[config.mk]
export PLATFORM = ihp-sg13g2
export DESIGN_NAME = stim_seq_gen
export DESIGN_NICKNAME = d
export VERILOG_FILES = /design/src/rtl/stim_seq_pkg.sv /design/src/rtl/stim_seq_gen_table.sv /design/src/rtl/stim_seq_gen.sv
export SDC_FILE = /design/constraint.sdc
export NUM_CORES = 1
export LEC_CHECK = 0
export ABC_AREA = 1
export BUFFER_PORTS_ARGS = -buffer_cell sg13g2_buf_2
export CAP_MARGIN = 25
export CELL_PAD_IN_SITES_DETAIL_PLACEMENT = 1
export CELL_PAD_IN_SITES_GLOBAL_PLACEMENT = 1
export CORE_UTILIZATION = 49
export DETAILED_ROUTE_END_ITERATION = 6
export PLACE_DENSITY = 0.88
export SYNTH_ARGS = -nofsm -noshare
export SYNTH_HDL_FRONTEND = slang
export SYNTH_SLANG_ARGS = --single-unit
[constraint.sdc]
create_clock -name clk -period 1.65 [get_ports clk]
set_input_delay 0.2475 -clock clk [delete_from_list [all_inputs] [get_ports clk]]
set_output_delay 0.2475 -clock clk [all_outputs]
set_load 0.005 [all_outputs]
[src/rtl/stim_seq_pkg.sv]
// Shared types for the stimulus sequencer: FSM state encoding, step-table
// entry layout and a small helper that maps a zero hold onto one cycle.
package stim_seq_pkg;

  localparam int ADDR_W_DEF = 6;
  localparam int HOLD_W_DEF = 8;

  typedef enum logic {
    IDLE = 1'b0,
    RUN  = 1'b1
  } state_t;

  typedef struct packed {
    logic [ADDR_W_DEF-1:0] addr;
    logic                  wr;
    logic                  en;
    logic [HOLD_W_DEF-1:0] hold;
  } step_t;

  // A stored hold of zero still shows the step for one cycle.
  function automatic logic [HOLD_W_DEF-1:0] eff_hold(input logic [HOLD_W_DEF-1:0] h);
    return (h == '0) ? HOLD_W_DEF'(1) : h;
  endfunction

endpackage

[src/rtl/stim_seq_gen_table.sv]
// Step table: DEPTH entries of step_t with one synchronous write port and
// one combinational read port. Contents are deliberately not reset; the
// user programs every entry that a playback will touch.
module stim_step_table
  import stim_seq_pkg::*;
#(
  parameter int DEPTH = 8,
  parameter int IDX_W = $clog2(DEPTH)
) (
  input  logic             clk,
  input  logic             we,
  input  logic [IDX_W-1:0] wr_idx,
  input  step_t            wr_data,
  input  logic [IDX_W-1:0] rd_idx,
  output step_t            rd_data
);

  step_t mem [DEPTH];

  // Write the addressed entry on the clock edge when enabled.
  always_ff @(posedge clk) begin
    if (we) begin
      mem[wr_idx] <= wr_data;
    end
  end

  // The read is combinational so a write on the same edge is not yet
  // visible; the reader always sees the pre-write contents.
  always_comb begin
    rd_data = mem[rd_idx];
  end

endmodule

[src/rtl/stim_seq_gen.sv]
// Programmable stimulus sequencer. Plays a table of addr/wr/en steps, each
// held for a programmable number of cycles, in one-shot or loop mode.
// All outputs come straight from flops.
module stim_seq_gen
  import stim_seq_pkg::*;
#(
  parameter  int ADDR_W = ADDR_W_DEF,
  parameter  int DEPTH  = 8,
  parameter  int HOLD_W = HOLD_W_DEF,
  localparam int IDX_W  = $clog2(DEPTH)
) (
  input  logic              clk,
  input  logic              rst_n,
  input  logic              cfg_we,
  input  logic [IDX_W-1:0]  cfg_idx,
  input  logic [ADDR_W-1:0] cfg_addr,
  input  logic              cfg_wr,
  input  logic              cfg_en,
  input  logic [HOLD_W-1:0] cfg_hold,
  input  logic [IDX_W:0]    num_steps,
  input  logic              loop_mode,
  input  logic              start,
  input  logic              stop,
  output logic [ADDR_W-1:0] addr,
  output logic              wr,
  output logic              en,
  output logic              busy,
  output logic              done,
  output logic [IDX_W-1:0]  step_idx
);

  state_t            state_q, state_d;
  logic [HOLD_W-1:0] cnt_q, cnt_d;
  logic [IDX_W-1:0]  idx_q, idx_d;
  logic [IDX_W-1:0]  last_q, last_d;
  logic              loop_q, loop_d;
  logic [ADDR_W-1:0] addr_q, addr_d;
  logic              wr_q, wr_d;
  logic              en_q, en_d;
  logic              done_q, done_d;

  logic              tbl_we;
  step_t             tbl_wr_data;
  logic [IDX_W-1:0]  rd_idx;
  step_t             rd_step;
  logic              at_last;
  logic [IDX_W:0]    ns_eff;
  logic [IDX_W:0]    ns_minus1;
  logic [IDX_W-1:0]  last_from_ns;
  logic [HOLD_W-1:0] load_hold;

  // Table writes are accepted only while idle; writes during playback are
  // dropped so the running pattern cannot change underneath itself.
  always_comb begin
    tbl_we      = cfg_we && (state_q == IDLE);
    tbl_wr_data = '{addr: ADDR_W_DEF'(cfg_addr),
                    wr:   cfg_wr,
                    en:   cfg_en,
                    hold: HOLD_W_DEF'(cfg_hold)};
  end

  stim_step_table #(
    .DEPTH (DEPTH),
    .IDX_W (IDX_W)
  ) u_table (
    .clk     (clk),
    .we      (tbl_we),
    .wr_idx  (cfg_idx),
    .wr_data (tbl_wr_data),
    .rd_idx  (rd_idx),
    .rd_data (rd_step)
  );

  // Read port points at the step that would be loaded on the next advance:
  // step 0 when idle or wrapping, otherwise the following step.
  always_comb begin
    at_last = (idx_q == last_q);
    if ((state_q == RUN) && !at_last) begin
      rd_idx = idx_q + IDX_W'(1);
    end else begin
      rd_idx = '0;
    end
  end

  // Clamp the requested step count into 1..DEPTH and derive the last index;
  // also compute the cycle count for whichever step is being loaded.
  always_comb begin
    if (num_steps == '0) begin
      ns_eff = (IDX_W+1)'(1);
    end else if (num_steps > (IDX_W+1)'(DEPTH)) begin
      ns_eff = (IDX_W+1)'(DEPTH);
    end else begin
      ns_eff = num_steps;
    end
    ns_minus1    = ns_eff - (IDX_W+1)'(1);
    last_from_ns = ns_minus1[IDX_W-1:0];
    load_hold    = HOLD_W'(eff_hold(rd_step.hold));
  end

  // Next-state logic: start loads step 0, the hold counter paces each step,
  // and the last step either wraps (loop) or finishes with a done pulse.
  // stop is checked before completion so it suppresses done.
  always_comb begin
    state_d = state_q;
    cnt_d   = cnt_q;
    idx_d   = idx_q;
    last_d  = last_q;
    loop_d  = loop_q;
    addr_d  = addr_q;
    wr_d    = wr_q;
    en_d    = en_q;
    done_d  = 1'b0;
    case (state_q)
      IDLE: begin
        if (start) begin
          state_d = RUN;
          last_d  = last_from_ns;
          loop_d  = loop_mode;
          idx_d   = '0;
          addr_d  = ADDR_W'(rd_step.addr);
          wr_d    = rd_step.wr;
          en_d    = rd_step.en;
          cnt_d   = load_hold;
        end
      end
      RUN: begin
        if (stop) begin
          state_d = IDLE;
          wr_d    = 1'b0;
          en_d    = 1'b0;
          cnt_d   = '0;
        end else if (cnt_q <= HOLD_W'(1)) begin
          if (at_last && !loop_q) begin
            state_d = IDLE;
            wr_d    = 1'b0;
            en_d    = 1'b0;
            done_d  = 1'b1;
            cnt_d   = '0;
          end else begin
            idx_d  = rd_idx;
            addr_d = ADDR_W'(rd_step.addr);
            wr_d   = rd_step.wr;
            en_d   = rd_step.en;
            cnt_d  = load_hold;
          end
        end else begin
          cnt_d = cnt_q - HOLD_W'(1);
        end
      end
      default: begin
        state_d = IDLE;
      end
    endcase
  end

  // State and output registers with asynchronous active-low reset.
  always_ff @(posedge clk or negedge rst_n) begin
    if (!rst_n) begin
      state_q <= IDLE;
      cnt_q   <= '0;
      idx_q   <= '0;
      last_q  <= '0;
      loop_q  <= 1'b0;
      addr_q  <= '0;
      wr_q    <= 1'b0;
      en_q    <= 1'b0;
      done_q  <= 1'b0;
    end else begin
      state_q <= state_d;
      cnt_q   <= cnt_d;
      idx_q   <= idx_d;
      last_q  <= last_d;
      loop_q  <= loop_d;
      addr_q  <= addr_d;
      wr_q    <= wr_d;
      en_q    <= en_d;
      done_q  <= done_d;
    end
  end

  assign addr     = addr_q;
  assign wr       = wr_q;
  assign en       = en_q;
  assign busy     = (state_q == RUN);
  assign done     = done_q;
  assign step_idx = idx_q;

endmodule

# Word-level counts from Yosys, hierarchy flattened
# Memory sizes are Yosys's and may differ from the RTL's.
# Index checks and enable logic that the tools add are counted.
# op_classes
muxes	40
addsub	3
reduce_logical	10
eq_ne	6
n_bitwise	1
order_cmp	2
# op_table
cell	n
8-bit 2-to-1 mux	5
6-bit 2-to-1 mux	4
3-bit 2-to-1 mux	7
1-bit 2-to-1 mux	18
8-bit one-hot mux with 2 select lines	1
6-bit one-hot mux with 2 select lines	1
8-bit by 1-bit <= comparator with 1-bit output, second input constant	1
8-bit logical NOT	1
8-bit by 1-bit subtractor with 8-bit output, second input constant	1
2-bit inequality test, second input constant	3
1-bit one-hot mux with 2 select lines	3
3-bit one-hot mux with 2 select lines	1
4-bit > comparator, second input constant	1
4-bit logical NOT	1
2-bit AND reduction	2
4-bit AND reduction	1
3-bit by 1-bit adder with 3-bit output, second input constant	1
3-bit == test	1
1-bit logical AND	3
3-bit by 2-bit inequality test with 1-bit output, second input constant	1
3-bit by 1-bit subtractor with 3-bit output, second input constant	1
1-bit logical NOT	2
2-bit by 1-bit inequality test with 1-bit output, second input constant	1
1-bit inverter	1
# word_totals
input_bits	29
register_bits	25
output_inout_bits	13
n_memories	1
ramBits	128
# mem_list
memory	words	word_bits	read_ports	rd_ports_with_merged_regs	write_ports	line	source
u_table.mem	8	16	1	0	1	stim_seq_gen_table.sv:18	step_t mem [DEPTH];

# Depth between registers and ports, before layout
# Gate-level depths: netlist of run 1.
# An unclocked memory read counts as a cell.
# depth
ltp_word	11
ltp_mapped	17
mapped_depth_nobuf	16

# By module
# Synthesis of run 1 repeated with hierarchy kept, for this count alone.
# hier_totals
hier_cells	1002
hier_area_um2	14511.5
# modules_own_cells
mod	cells_each	area_per_inst_um2	seq_area_each_um2	instances
stim_step_table	836	12080.3	6270.6	1
stim_seq_gen	166	2431.2	1224.7	1

# Least setup slack after synthesis of run 1
# Ideal clock, no wire load.
# synth_timing
path_kind	register -> register
startpoint	register idx_q[0] (netlist: step_idx[0])
endpoint	register cnt_q[0]
setup_ps	122
setup_slack_ps	289
synth_period_minus_slack_ps	1361
arrival_ps	1239
n_path_buf	3
stages_incl_launch_ff	17
cell_sequence	dfrbpq_1 > xnor2_1 > nand3_1 > buf_8 > nand3_1 > buf_8 > buf_8 > nor2_2 > a21oi_2 > nand2_2 > nand2_1 > nand2_1 > nor2_2 > nand2_2 > nand2_2 > nand2_2 > a21oi_2
# synth_via
elab_chain_cells	11
word_cells_on_any_way	14
cone_classes	add/sub (1); eq/ne (1); mux (7); reduce/logical (4); memory (1)
# synth_lines
item	line	source
start: declaration	stim_seq_gen.sv:34	logic [IDX_W-1:0] idx_q, idx_d;
start signal: assignment	stim_seq_gen.sv:171	idx_q <= idx_d;
parallel branches: the longest is 10 deep, another holds memory read 8 x 16 bit	n/a	
8-bit one-hot mux with 2 select lines *	stim_seq_gen.sv:113	case (state_q)
end signal: assignment	stim_seq_gen.sv:170	cnt_q <= cnt_d;
end: declaration	stim_seq_gen.sv:33	logic [HOLD_W-1:0] cnt_q, cnt_d;
# Every way passes the cells marked *. The select of a mux whose other input is x is not followed.
# A chain may end at the register's enable or synchronous reset.

# Worst setup path in the final report of run 1
# layout_timing
startpoint	register idx_q[1] (netlist: step_idx[1])
endpoint	register cnt_q[0]
# The elaborated chain is that of the path after synthesis.

==> key figures, run 1 <==
Global routing
  • Largest net degree at the start of global routing: 17
  • Total grt overflow: 0
  • Vias in the first global route: 7438
  • Gr usage total: 11.4%
  • First-pass GRT wire length: 53900 um
  • Initial antenna violation count: 0

Clocking
  • TritonCTS Sinks: 153
  • Root Driver: buf_8
  • H-tree levels: 5
  • Clock latency on the worst-skew pair: 380 ps
  • Max clock buf depth: 3
  • TritonCTS clock tree: done
  • Clock-pin slew on the worst setup and hold paths: 30 ps
  • TritonCTS Buffers: 49

Outcome
  • Violated checks: fanout limit, setup timing
  • Status: finished, violations left

Logic synthesis
  • Post-synthesis cell type count: 31
  • Synthesized area per cell: 15.6 um2
  • Synth Flop Type: dfrbpq_1
  • Syn Std Cell Area: 14000 um2
  • Yosys reg bits: 153
  • Largest family of logic cells by synthesized area: simple AND/OR/NAND/NOR gates
  • Xor/xnor cell area share of the yosys netlist: 0.936%
  • Compound-Gate Fraction of Synth Area: 15.1%
  • Yosys warnings: 1
  • Seq/Total Area, Yosys: 53.7%
  • Syn Inst Count: 893
  • Mux cell area share after synthesis: 0.910%
  • Simple-gate share of the synthesized area: 20.6%

Timing
  • RSZ-0062 raised after global routing: yes
  • Peak Freq: 576 MHz
  • WHS: 50.2 ps
  • Setup WS post-layout: -86.7 ps
  • Setup_tns: -297 ps
  • Worst clock skew: 18.1 ps
  • Period utilisation layout: 105%
  • Slew HR: 84.5%
  • Worst-margin pin slew: 388 ps
  • Hold Vio Cnt, Final: 0
  • Max-fanout violation count: 1
  • Final Max Tran Viols: 0
  • Setup Viol. Count Final: 10
  • Crit path time final: 1740 ps

Power
  • Maximum vdd drop: 8050 uV
  • Sequential share of power: 43.1%
  • Comb pwr share: 33.9%
  • Internal: 12.6 mW
  • Switch share: 32.3%
  • Pleak: 641 nW
  • NetSw: 6.04 mW
  • Clock share of power: 23.1%
  • Pwr/cell area: 1080 nW/um2

Floorplan
  • Die Ht: 204 um
  • Site Rows: 44
  • IO Count: 42
  • Placeable Area: 28000 um2
  • Taps Inserted: 0
  • Starting density of the core: 49.8%
  • Chip width: 204 um
  • Die area: 41500 um2

Placed design
  • Pre-CTS setup slack: -24.3 ps
  • Routability Congestion: 0.449
  • HPWL Detailed: 23200 um
  • I/O Buffers: 41

Routing
  • Vias: 7736
  • TritonRoute pass-1 iters: 5
  • Initial drt markers: 833
  • Routed wire length: 40000 um
  • Drt wl/cell: 33.9 um
  • DRC: 0
  • Post-DR vias/cell: 6.55
  • ANT nets after route: 0

Final layout
  • Layout cell share with drive strength beyond 1: 15.9%
  • Nets: 1205
  • ANT cells: 0
  • Area grow syn2layout: 24.3%

Critical path
  • Crit path kind: reg -> reg
  • CP endpoint kind: register
  • Maximum fanout along the worst path: 8
  • Critical path required time: 1910 ps
  • Critical Path AT: 2000 ps
  • Startpoint types: register

Flow run
  • Maxcap violations: 0

Worst hold path
  • Worst min-delay path class: in -> reg
## cell type report
type	instances	area, um2
clock buffers	49	1500
multi-input cells	589	5290
inverters	95	552
tie cells	128	929
repair buffers	160	1530
clock inverters	7	38.1
fillers	1863	10700
flip-flops and latches	153	7500
## final timing paths
check                           depth (start not counted)          startpoint  slack, ps                 end
worst max-delay path                                   16         step_idx[1]        -90            cnt_q[0]
worst min-delay path                                    3         cfg_addr[2]         50  u_table.mem[5][12]
worst max register to register                         16         step_idx[1]        -90            cnt_q[0]
worst min register to register                          2  u_table.mem[2][12]        290  u_table.mem[2][12]
max in group asynchronous                               2               rst_n       1180             addr[2]
min in group asynchronous                               1               rst_n        110           last_q[2]
## cell usage in the layout (no fill, tap or decap)
cell        n
inv_8       1
buf_1      72
nand2b_1   33
nor3_1      3
nand2_2    15
nand3b_1    2
buf_8      42
a21oi_2     9
xnor2_1     7
xor2_1      2
dfrbpq_1  150
a21oi_1    50
nor2_2     12
o21ai_1   142
nand2b_2    3
nor4_2      1
buf_4      15
mux2_1      7
a21o_1      1
nand4_1    23
nand3_1    39
a22oi_1    21
tiehi     128
buf_2      64
buf_16     16
inv_4       3
inv_1      95
nor2_1     69
nor2b_1     1
nand2_1   148
nor3_2      1
inv_2       3
dfrbpq_2    3
## critical path: stages, from the launching register on
cell	delay [ps]
dfrbpq_2	220
xnor2_1	110
nand3_1	100
buf_4	100
buf_1	80
nand4_1	50
buf_4	110
buf_8	80
buf_1	110
nand3_1	160
nand3_1	100
nand2_2	90
nor2_2	80
nand2_2	60
nand2_2	40
nand2_2	60
a21oi_2	60
## metrics by stage
| step | utilization, % | cells | area [um2] | power (mW) |
|---|---|---|---|---|
| after global routing | 61.9 | 1181 | 17300 | 19.4 |
| after CTS | 61.0 | 1168 | 17100 | 17.8 |
| final | 61.9 | 1181 | 17300 | 18.7 |
| after floorplan | - | 1020 | 14900 | 11.6 |
| after detailed placement | 55.1 | 1106 | 15400 | 13.1 |
| after global placement | 55.1 | 1106 | 15400 | 12.8 |
## registers in the layout, indices dropped and copies added (netlist names)
register	cells
u_table.mem	128
last_q	3
cnt_q	8
addr	6
done	1
busy	1
step_idx	3
loop_q	1
en	1
wr	1
## cell usage after synthesis (4+ instances only)
cell type	number	area (um2)
a21oi_1	52	472
a21oi_2	7	102
a22oi_1	21	228
buf_1	23	167
buf_2	16	145
buf_4	5	72.6
buf_8	10	236
dfrbpq_1	153	7500
inv_1	88	479
inv_2	4	29.0
mux2_1	7	127
nand2_1	152	1100
nand2_2	11	120
nand2b_1	34	308
nand3_1	39	354
nand4_1	23	250
nor2_1	72	523
nor2_2	9	98.0
nor3_1	4	36.3
o21ai_1	142	1290
xnor2_1	7	102
## what timing repair did
| action | in CTS | in global routing |
|---|---|---|
| pin swaps | 3 | 4 |
| gates resized for setup | 16 | 31 |
| setup endpoints to repair | 12 | 15 |
| cloned | 0 | 0 |
| hold buffers | 0 | 0 |
| setup buffers | 6 | 13 |
## routing by layer
metal   global-route usage [%]  routed length [um]  up-vias
Metal1                       -                   -     3498
Metal2                    29.8               20900     3797
Metal3                    16.7               15800      437
Metal4                   0.578                3330        4
Metal5                       0                   8        -
## cell families (layout without fill, tap and decap cells)
kind of cell / after synthesis / count (layout)
xor+xnor: 9 / 9
simple gates: 350 / 350
buf+inv: 150 / 311
mux: 7 / 7
flops: 153 / 153
compound gates: 223 / 223
other cells: 1 / 128
## power by group through the flow
stage          clock network, mW  registers [mW]  logic (mW)
6_report                    4.30            8.04        6.32
5_1_grt                     4.45            8.14        6.82
4_1_cts                     4.22            7.97        5.57
3_5_place_dp                   0            7.95        5.14
3_3_place_gp                   0            7.89        4.90
2_1_floorplan                  0            7.75        3.86
Power figures use the tool's default switching activity.
==> run 2, diff against run 1 <==
--- a/config.mk
+++ b/config.mk
@@ -13,6 +13,7 @@
 export CORE_UTILIZATION = 49
 export DETAILED_ROUTE_END_ITERATION = 6
 export PLACE_DENSITY = 0.88
+export SETUP_SLACK_MARGIN = 0.5
 export SYNTH_ARGS = -nofsm -noshare
 export SYNTH_HDL_FRONTEND = slang
 export SYNTH_SLANG_ARGS = --single-unit
==> run 2 against run 1 <==
  * The flow still finishes with violations (fanout limit, setup timing)
  * Highest routed layer unchanged
  * Setup slack worse by 130 ps
  * First-iteration DRC count is 58% higher
  * Via count is 18% higher
  * Count of clock-buffer cells in the layout is 1 higher
  * Critical endpoint unchanged
  * Worst hold slack hardly changed
  * Die area stayed put
  * Clock power is 4% higher
  * Final area is 18% higher
  * Clock skew is 6.0 ps lower
  * Critical path depth is 2 higher
==> key figures, run 2 (same netlist as run 1, synthesis figures left out) <==
Clocking
  • TritonCTS clock tree: done
  • Clock latency on the worst-skew pair: 380 ps
  • TritonCTS Buffers: 49
  • Max clock buf depth: 3
  • Clock-pin slew on the worst setup and hold paths: 40 ps
  • H-tree levels: 5
  • TritonCTS Sinks: 153
  • Root Driver: buf_8

Worst hold path
  • Worst Hold Depth: 3
  • Worst min-delay path class: in -> reg

Routing
  • ANT nets after route: 0
  • Metal4 WL: 7600 um
  • Wire length on Metal3: 22200 um
  • Drt wl/cell: 45.0 um
  • Post-DR vias/cell: 7.25
  • TritonRoute pass-1 iters: 5
  • Initial drt markers: 1313
  • DRC: 0
  • Vias: 9129
  • Routed wire length: 56700 um
  • Wire length on Metal2: 26800 um

Timing
  • Setup Viol. Count Final: 16
  • Worst clock skew: 12.1 ps
  • Period utilisation layout: 113%
  • Worst-margin pin slew: 337 ps
  • Peak Freq: 535 MHz
  • Slew HR: 86.6%
  • Final Max Tran Viols: 0
  • Setup WS post-layout: -218 ps
  • Hold Vio Cnt, Final: 0
  • Crit path time final: 1870 ps
  • Max-fanout violation count: 1
  • RSZ-0062 raised after global routing: yes

Final layout
  • Largest reg by FF count: u_table.mem
  • Nets: 1282
  • Post-route cell area: 20400 um2
  • ANT cells: 0
  • Max reg flops: 128
  • Most frequent cells in the layout: dfrbpq_1 (145), o21ai_1 (142), tiehi (128)
  • Layout cell share with drive strength beyond 1: 28.8%
  • Area grow syn2layout: 46.4%
  • Fillers: 1663
  • Commonest non-fill, non-tap cell in the layout: dfrbpq_1
  • Final Util: 72.9%
  • Seq. cell area: 7510 um2
  • Multi-input logic area: 5630 um2

Placed design
  • DP Area: 15500 um2
  • Pre-CTS setup slack: -59.0 ps
  • I/O Buffers: 41
  • HPWL Detailed: 23200 um
  • Routability Congestion: 0.458

Floorplan
  • Taps Inserted: 0
  • Die area: 41500 um2
  • Chip width: 204 um
  • Site Rows: 44
  • Placeable Area: 28000 um2
  • Starting density of the core: 49.8%
  • IO Count: 42
  • Die Ht: 204 um

Critical path
  • Critical path's most frequent cell: nand2_2
  • Max stage delay cell, worst path: dfrbpq_2
  • Critical path required time: 1910 ps
  • Reg2reg setup slack: -220 ps
  • CP top delay family: simple AND/OR/NAND/NOR gates
  • Maximum fanout along the worst path: 8
  • Critical Path AT: 2130 ps
  • Crit path kind: reg -> reg
  • Crit-path cells: xnor2_1, nand3_1, buf_4, buf_8, nand3_1, buf_4, buf_8, buf_8, nor2_1, a21oi_2, nand2_2, nand2_2, nand2_2, nor2_2, nand2_2, nand2_2, nand2_2, a21oi_2
  • Critical path's largest stage delay: 210 ps
  • CP endpoint kind: register
  • Startpoint types: register
  • Buf+Inv Stages, Crit Path: 5
  • Reg2reg path depth: 18
  • Worst path depth: 18

Global routing
  • Initial antenna violation count: 0
  • First-pass GRT wire length: 66200 um
  • Gr usage total: 14.3%
  • Total grt overflow: 0
  • Largest net degree at the start of global routing: 17
  • Vias in the first global route: 8172

Flow run
  • Maxcap violations: 0

Power
  • Pleak: 511 nW
  • Maximum vdd drop: 17100 uV
  • Pwr/cell area: 1070 nW/um2

Outcome
  • Status: finished, violations left
  • Violated checks: fanout limit, setup timing
[run 2: cell count changes in the layout (fill, tap and decap cells not counted), moves of 10 or more]
cell,change
a21oi_1,-17
a21oi_2,+17
buf_16,+37
buf_8,+45
nand2_1,-56
nand2_2,+56
nor2_1,-10
nor2_2,+10
[run 2: layer usage]
layer	up-vias	track usage [%]	share of wire [%]
Metal5	-	0	0.21
Metal4	15	1.54	13
Metal2	4594	38.5	47
Metal3	864	19.6	39
Metal1	3656	-	-
[run 2: final cells by class]
class | count | area share (%)
Multi-Input combinational cell | 589 | 27.6
Clock buffer | 50 | 7.40
Clock inverter | 7 | 0.187
Timing Repair Buffer | 237 | 20.5
Sequential cell | 153 | 36.8
Inverter | 95 | 2.98
Tie cell | 128 | 4.55
[run 2: worst paths after layout]
kind | to | startpoint
min in group asynchronous | step_idx[1] | rst_n
max | cnt_q[0] | step_idx[1]
max in group asynchronous | addr[0] | rst_n
min | u_table.mem[5][13] | cfg_addr[3]
max reg2reg | cnt_q[0] | step_idx[1]
min reg2reg | u_table.mem[1][15] | u_table.mem[1][15]
[run 2: power by group]
part / internal, mW / total, mW / switching (mW)
Sequential: 7.36 / 8.28 / 0.920
Clock: 2.90 / 4.49 / 1.59
Combinational: 3.79 / 8.99 / 5.19
[run 2: worst min-delay path, cell delays in order]
cell and delay, ps:
buf_2 70, nand2_1 40, o21ai_1 40
[run 2: timing repair]
action,4_1_cts,5_1_grt
pin swaps,39,54
setup buffers,56,35
resized for setup,125,236
hold buffers,0,0
endpoints found under the setup margin,145,145
[run 2: per-stage QoR]
step / total power, mW / std cells / hold slack (ps) / setup TNS (ps)
6_report: 21.8 / 1259 / 50.4 / -1530
5_1_grt: 22.4 / 1259 / 18.8 / -2930
4_1_cts: 18.8 / 1224 / 37.9 / 0
3_5_place_dp: 13.1 / 1111 / 280 / -122
3_3_place_gp: 12.9 / 1111 / 274 / 0
2_1_floorplan: 11.7 / 1020 / 266 / 0
==> run 3, diff against run 2 <==
--- a/config.mk
+++ b/config.mk
@@ -8,11 +8,11 @@
 export ABC_AREA = 1
 export BUFFER_PORTS_ARGS = -buffer_cell sg13g2_buf_2
 export CAP_MARGIN = 25
-export CELL_PAD_IN_SITES_DETAIL_PLACEMENT = 1
+export CELL_PAD_IN_SITES_DETAIL_PLACEMENT = 0
 export CELL_PAD_IN_SITES_GLOBAL_PLACEMENT = 1
 export CORE_UTILIZATION = 49
 export DETAILED_ROUTE_END_ITERATION = 6
-export PLACE_DENSITY = 0.88
+export PLACE_DENSITY_LB_ADDON = 0.15
 export SETUP_SLACK_MARGIN = 0.5
 export SYNTH_ARGS = -nofsm -noshare
 export SYNTH_HDL_FRONTEND = slang
==> constraint.sdc (replaced) <==
create_clock -name clk -period 1.98 [get_ports clk]
set_input_delay 0.297 -clock clk [delete_from_list [all_inputs] [get_ports clk]]
set_output_delay 0.297 -clock clk [all_outputs]
set_load 0.005 [all_outputs]
==> run 3 against run 2 <==
  * The flow finishes with violations (fanout limit)
  * Fmax grew 23%
  * Register-to-register slack gained 670 ps
  * Sequential share of layout area grew 5.3 points
  * Sequential power shrank 20%
  * Clock power shrank 22%
  * Count of clock-buffer cells in the layout shrank 1
  * Critical path depth shrank 3
  * Combinational power shrank 42%
  * Final area shrank 13%
  * Core utilization shrank 9.2 points
  * Setup slack gained 670 ps
  * Largest cell class unchanged
  * Highest routed layer unchanged
==> key figures, run 3 (same netlist as run 1, synthesis figures left out) <==
Timing
  • Peak Freq: 656 MHz
  • Crit path time final: 1520 ps
  • Max-fanout violation count: 1
  • Worst clock skew: 4.11 ps
  • Period utilisation layout: 77.0%
  • Final Max Tran Viols: 0
  • Slew HR: 86.2%
  • Setup Viol. Count Final: 0
  • Worst-margin pin slew: 346 ps
  • Setup_tns: 0 ps
  • RSZ-0062 raised after global routing: yes
  • Hold Vio Cnt, Final: 0
  • WHS: 103 ps
  • Setup WS post-layout: 455 ps

Final layout
  • Nets: 1220
  • Max reg flops: 128
  • ANT cells: 0
  • Multi-input logic area: 5360 um2
  • Commonest non-fill, non-tap cell in the layout: dfrbpq_1
  • Area grow syn2layout: 27.9%
  • Layout cell share with drive strength beyond 1: 17.6%
  • Most frequent cells in the layout: dfrbpq_1 (149), o21ai_1 (142), nand2_1 (137)
  • Seq. cell area: 7500 um2
  • Largest reg by FF count: u_table.mem
  • Fillers: 1458
  • Final Util: 63.7%

Routing
  • TritonRoute pass-1 iters: 4
  • Vias: 6581
  • Post-DR vias/cell: 5.50
  • DRC: 0
  • Routed wire length: 28400 um
  • Drt wl/cell: 23.7 um
  • Initial drt markers: 325
  • ANT nets after route: 0

Floorplan
  • Die area: 41500 um2
  • Die Ht: 204 um
  • Taps Inserted: 0
  • Site Rows: 44
  • Chip width: 204 um
  • Starting density of the core: 49.8%
  • Placeable Area: 28000 um2
  • IO Count: 42

Worst hold path
  • Worst min-delay path class: in -> reg

Power
  • Switch share: 28.3%
  • Comb pwr share: 34.0%
  • Sequential share of power: 43.2%
  • Pleak: 752 nW
  • Pwr/cell area: 855 nW/um2
  • NetSw: 4.32 mW
  • Maximum vdd drop: 18000 uV
  • Internal: 10.9 mW
  • Overall Power: 15.3 mW
  • Clock share of power: 22.8%

Global routing
  • First-pass GRT wire length: 44100 um
  • Initial antenna violation count: 0
  • Largest net degree at the start of global routing: 17
  • Total grt overflow: 0
  • Vias in the first global route: 6909
  • Gr usage total: 9.24%

Critical path
  • Crit-path cells: buf_1, buf_1, inv_1, nand3_1, buf_4, buf_1, buf_8, a22oi_1, nand2_1, o21ai_1, nand2_1, o21ai_1, nand2_2, nand2_2, a21oi_2
  • Critical path's most frequent cell: buf_1
  • Max stage delay cell, worst path: dfrbpq_2
  • Startpoint types: register
  • Critical path's largest stage delay: 200 ps
  • Crit path kind: reg -> reg
  • Critical Path AT: 1770 ps
  • Maximum fanout along the worst path: 5
  • CP endpoint kind: register
  • Critical path required time: 2230 ps

Clocking
  • TritonCTS clock tree: done
  • Max clock buf depth: 3
  • TritonCTS Sinks: 153
  • Clock-pin slew on the worst setup and hold paths: 20 ps
  • TritonCTS Buffers: 49
  • Root Driver: buf_8
  • H-tree levels: 5
  • Clock latency on the worst-skew pair: 370 ps

Placed design
  • Routability Congestion: 0.457
  • Pre-CTS setup slack: 121 ps
  • HPWL Detailed: 20600 um
  • I/O Buffers: 41

Outcome
  • Violated checks: fanout limit
  • Status: finished, violations left

Flow run
  • Maxcap violations: 0
-- run 3: critical path, delay by kind of cell (launching register included) --
kind,cells,cell delay [ps]
buf+inv,6,570
compound gates,4,260
flops,1,200
simple gates,5,380
-- run 3: final timing paths --
| path | start | slack [ps] | endpoint | cells after the start |
|---|---|---|---|---|
| hold / removal | cfg_addr[3] | 100 | u_table.mem[5][13] | 3 |
| min in group asynchronous | rst_n | 170 | cnt_q[5] | 1 |
| hold reg to reg | u_table.mem[4][8] | 280 | u_table.mem[4][8] | 2 |
| setup reg to reg | step_idx[0] | 460 | cnt_q[0] | 15 |
| setup / recovery | step_idx[0] | 460 | cnt_q[0] | 15 |
| max in group asynchronous | rst_n | 1470 | addr[4] | 2 |
-- run 3: final cells by class --
| cell class | instances | area share (%) |
|---|---|---|
| clock buffer | 49 | 8.43 |
| tie | 128 | 5.20 |
| clock inverter | 7 | 0.213 |
| sequential | 153 | 42.0 |
| inverter | 95 | 3.11 |
| timing repair buffer | 175 | 11.0 |
| multi-input combinational | 589 | 30.0 |
-- run 3: per-layer routing --
layer / wire (um) / vias to the layer above / global-route usage (%)
Metal2: 14000 / 2958 / 20.8
Metal4: 592 / 2 / 0.0107
Metal1: - / 3531 / -
Metal5: 30 / - / 0.160
Metal3: 13800 / 90 / 16.4
-- run 3: through the flow --
stage	cell area [um2]	instances
2_1_floorplan	14900	1020
3_3_place_gp	15300	1099
3_5_place_dp	15300	1099
4_1_cts	17200	1172
5_1_grt	17800	1196
6_report	17800	1196
-- run 3: what timing repair did --
action	in CTS	in global routing
setup buffers	17	24
pin swaps	11	32
cloned	0	0
gates resized for setup	36	74
hold buffers	0	0
endpoints found under the setup margin	62	62
-- run 3: power groups by stage --
stage,Sequential (mW),Combinational (mW),Clock (mW)
floorplan,6.46,3.22,0
global placement,6.60,3.98,0
detailed placement,6.62,3.99,0
CTS,6.60,4.37,3.50
global route,6.69,5.75,3.64
finish,6.59,5.18,3.48
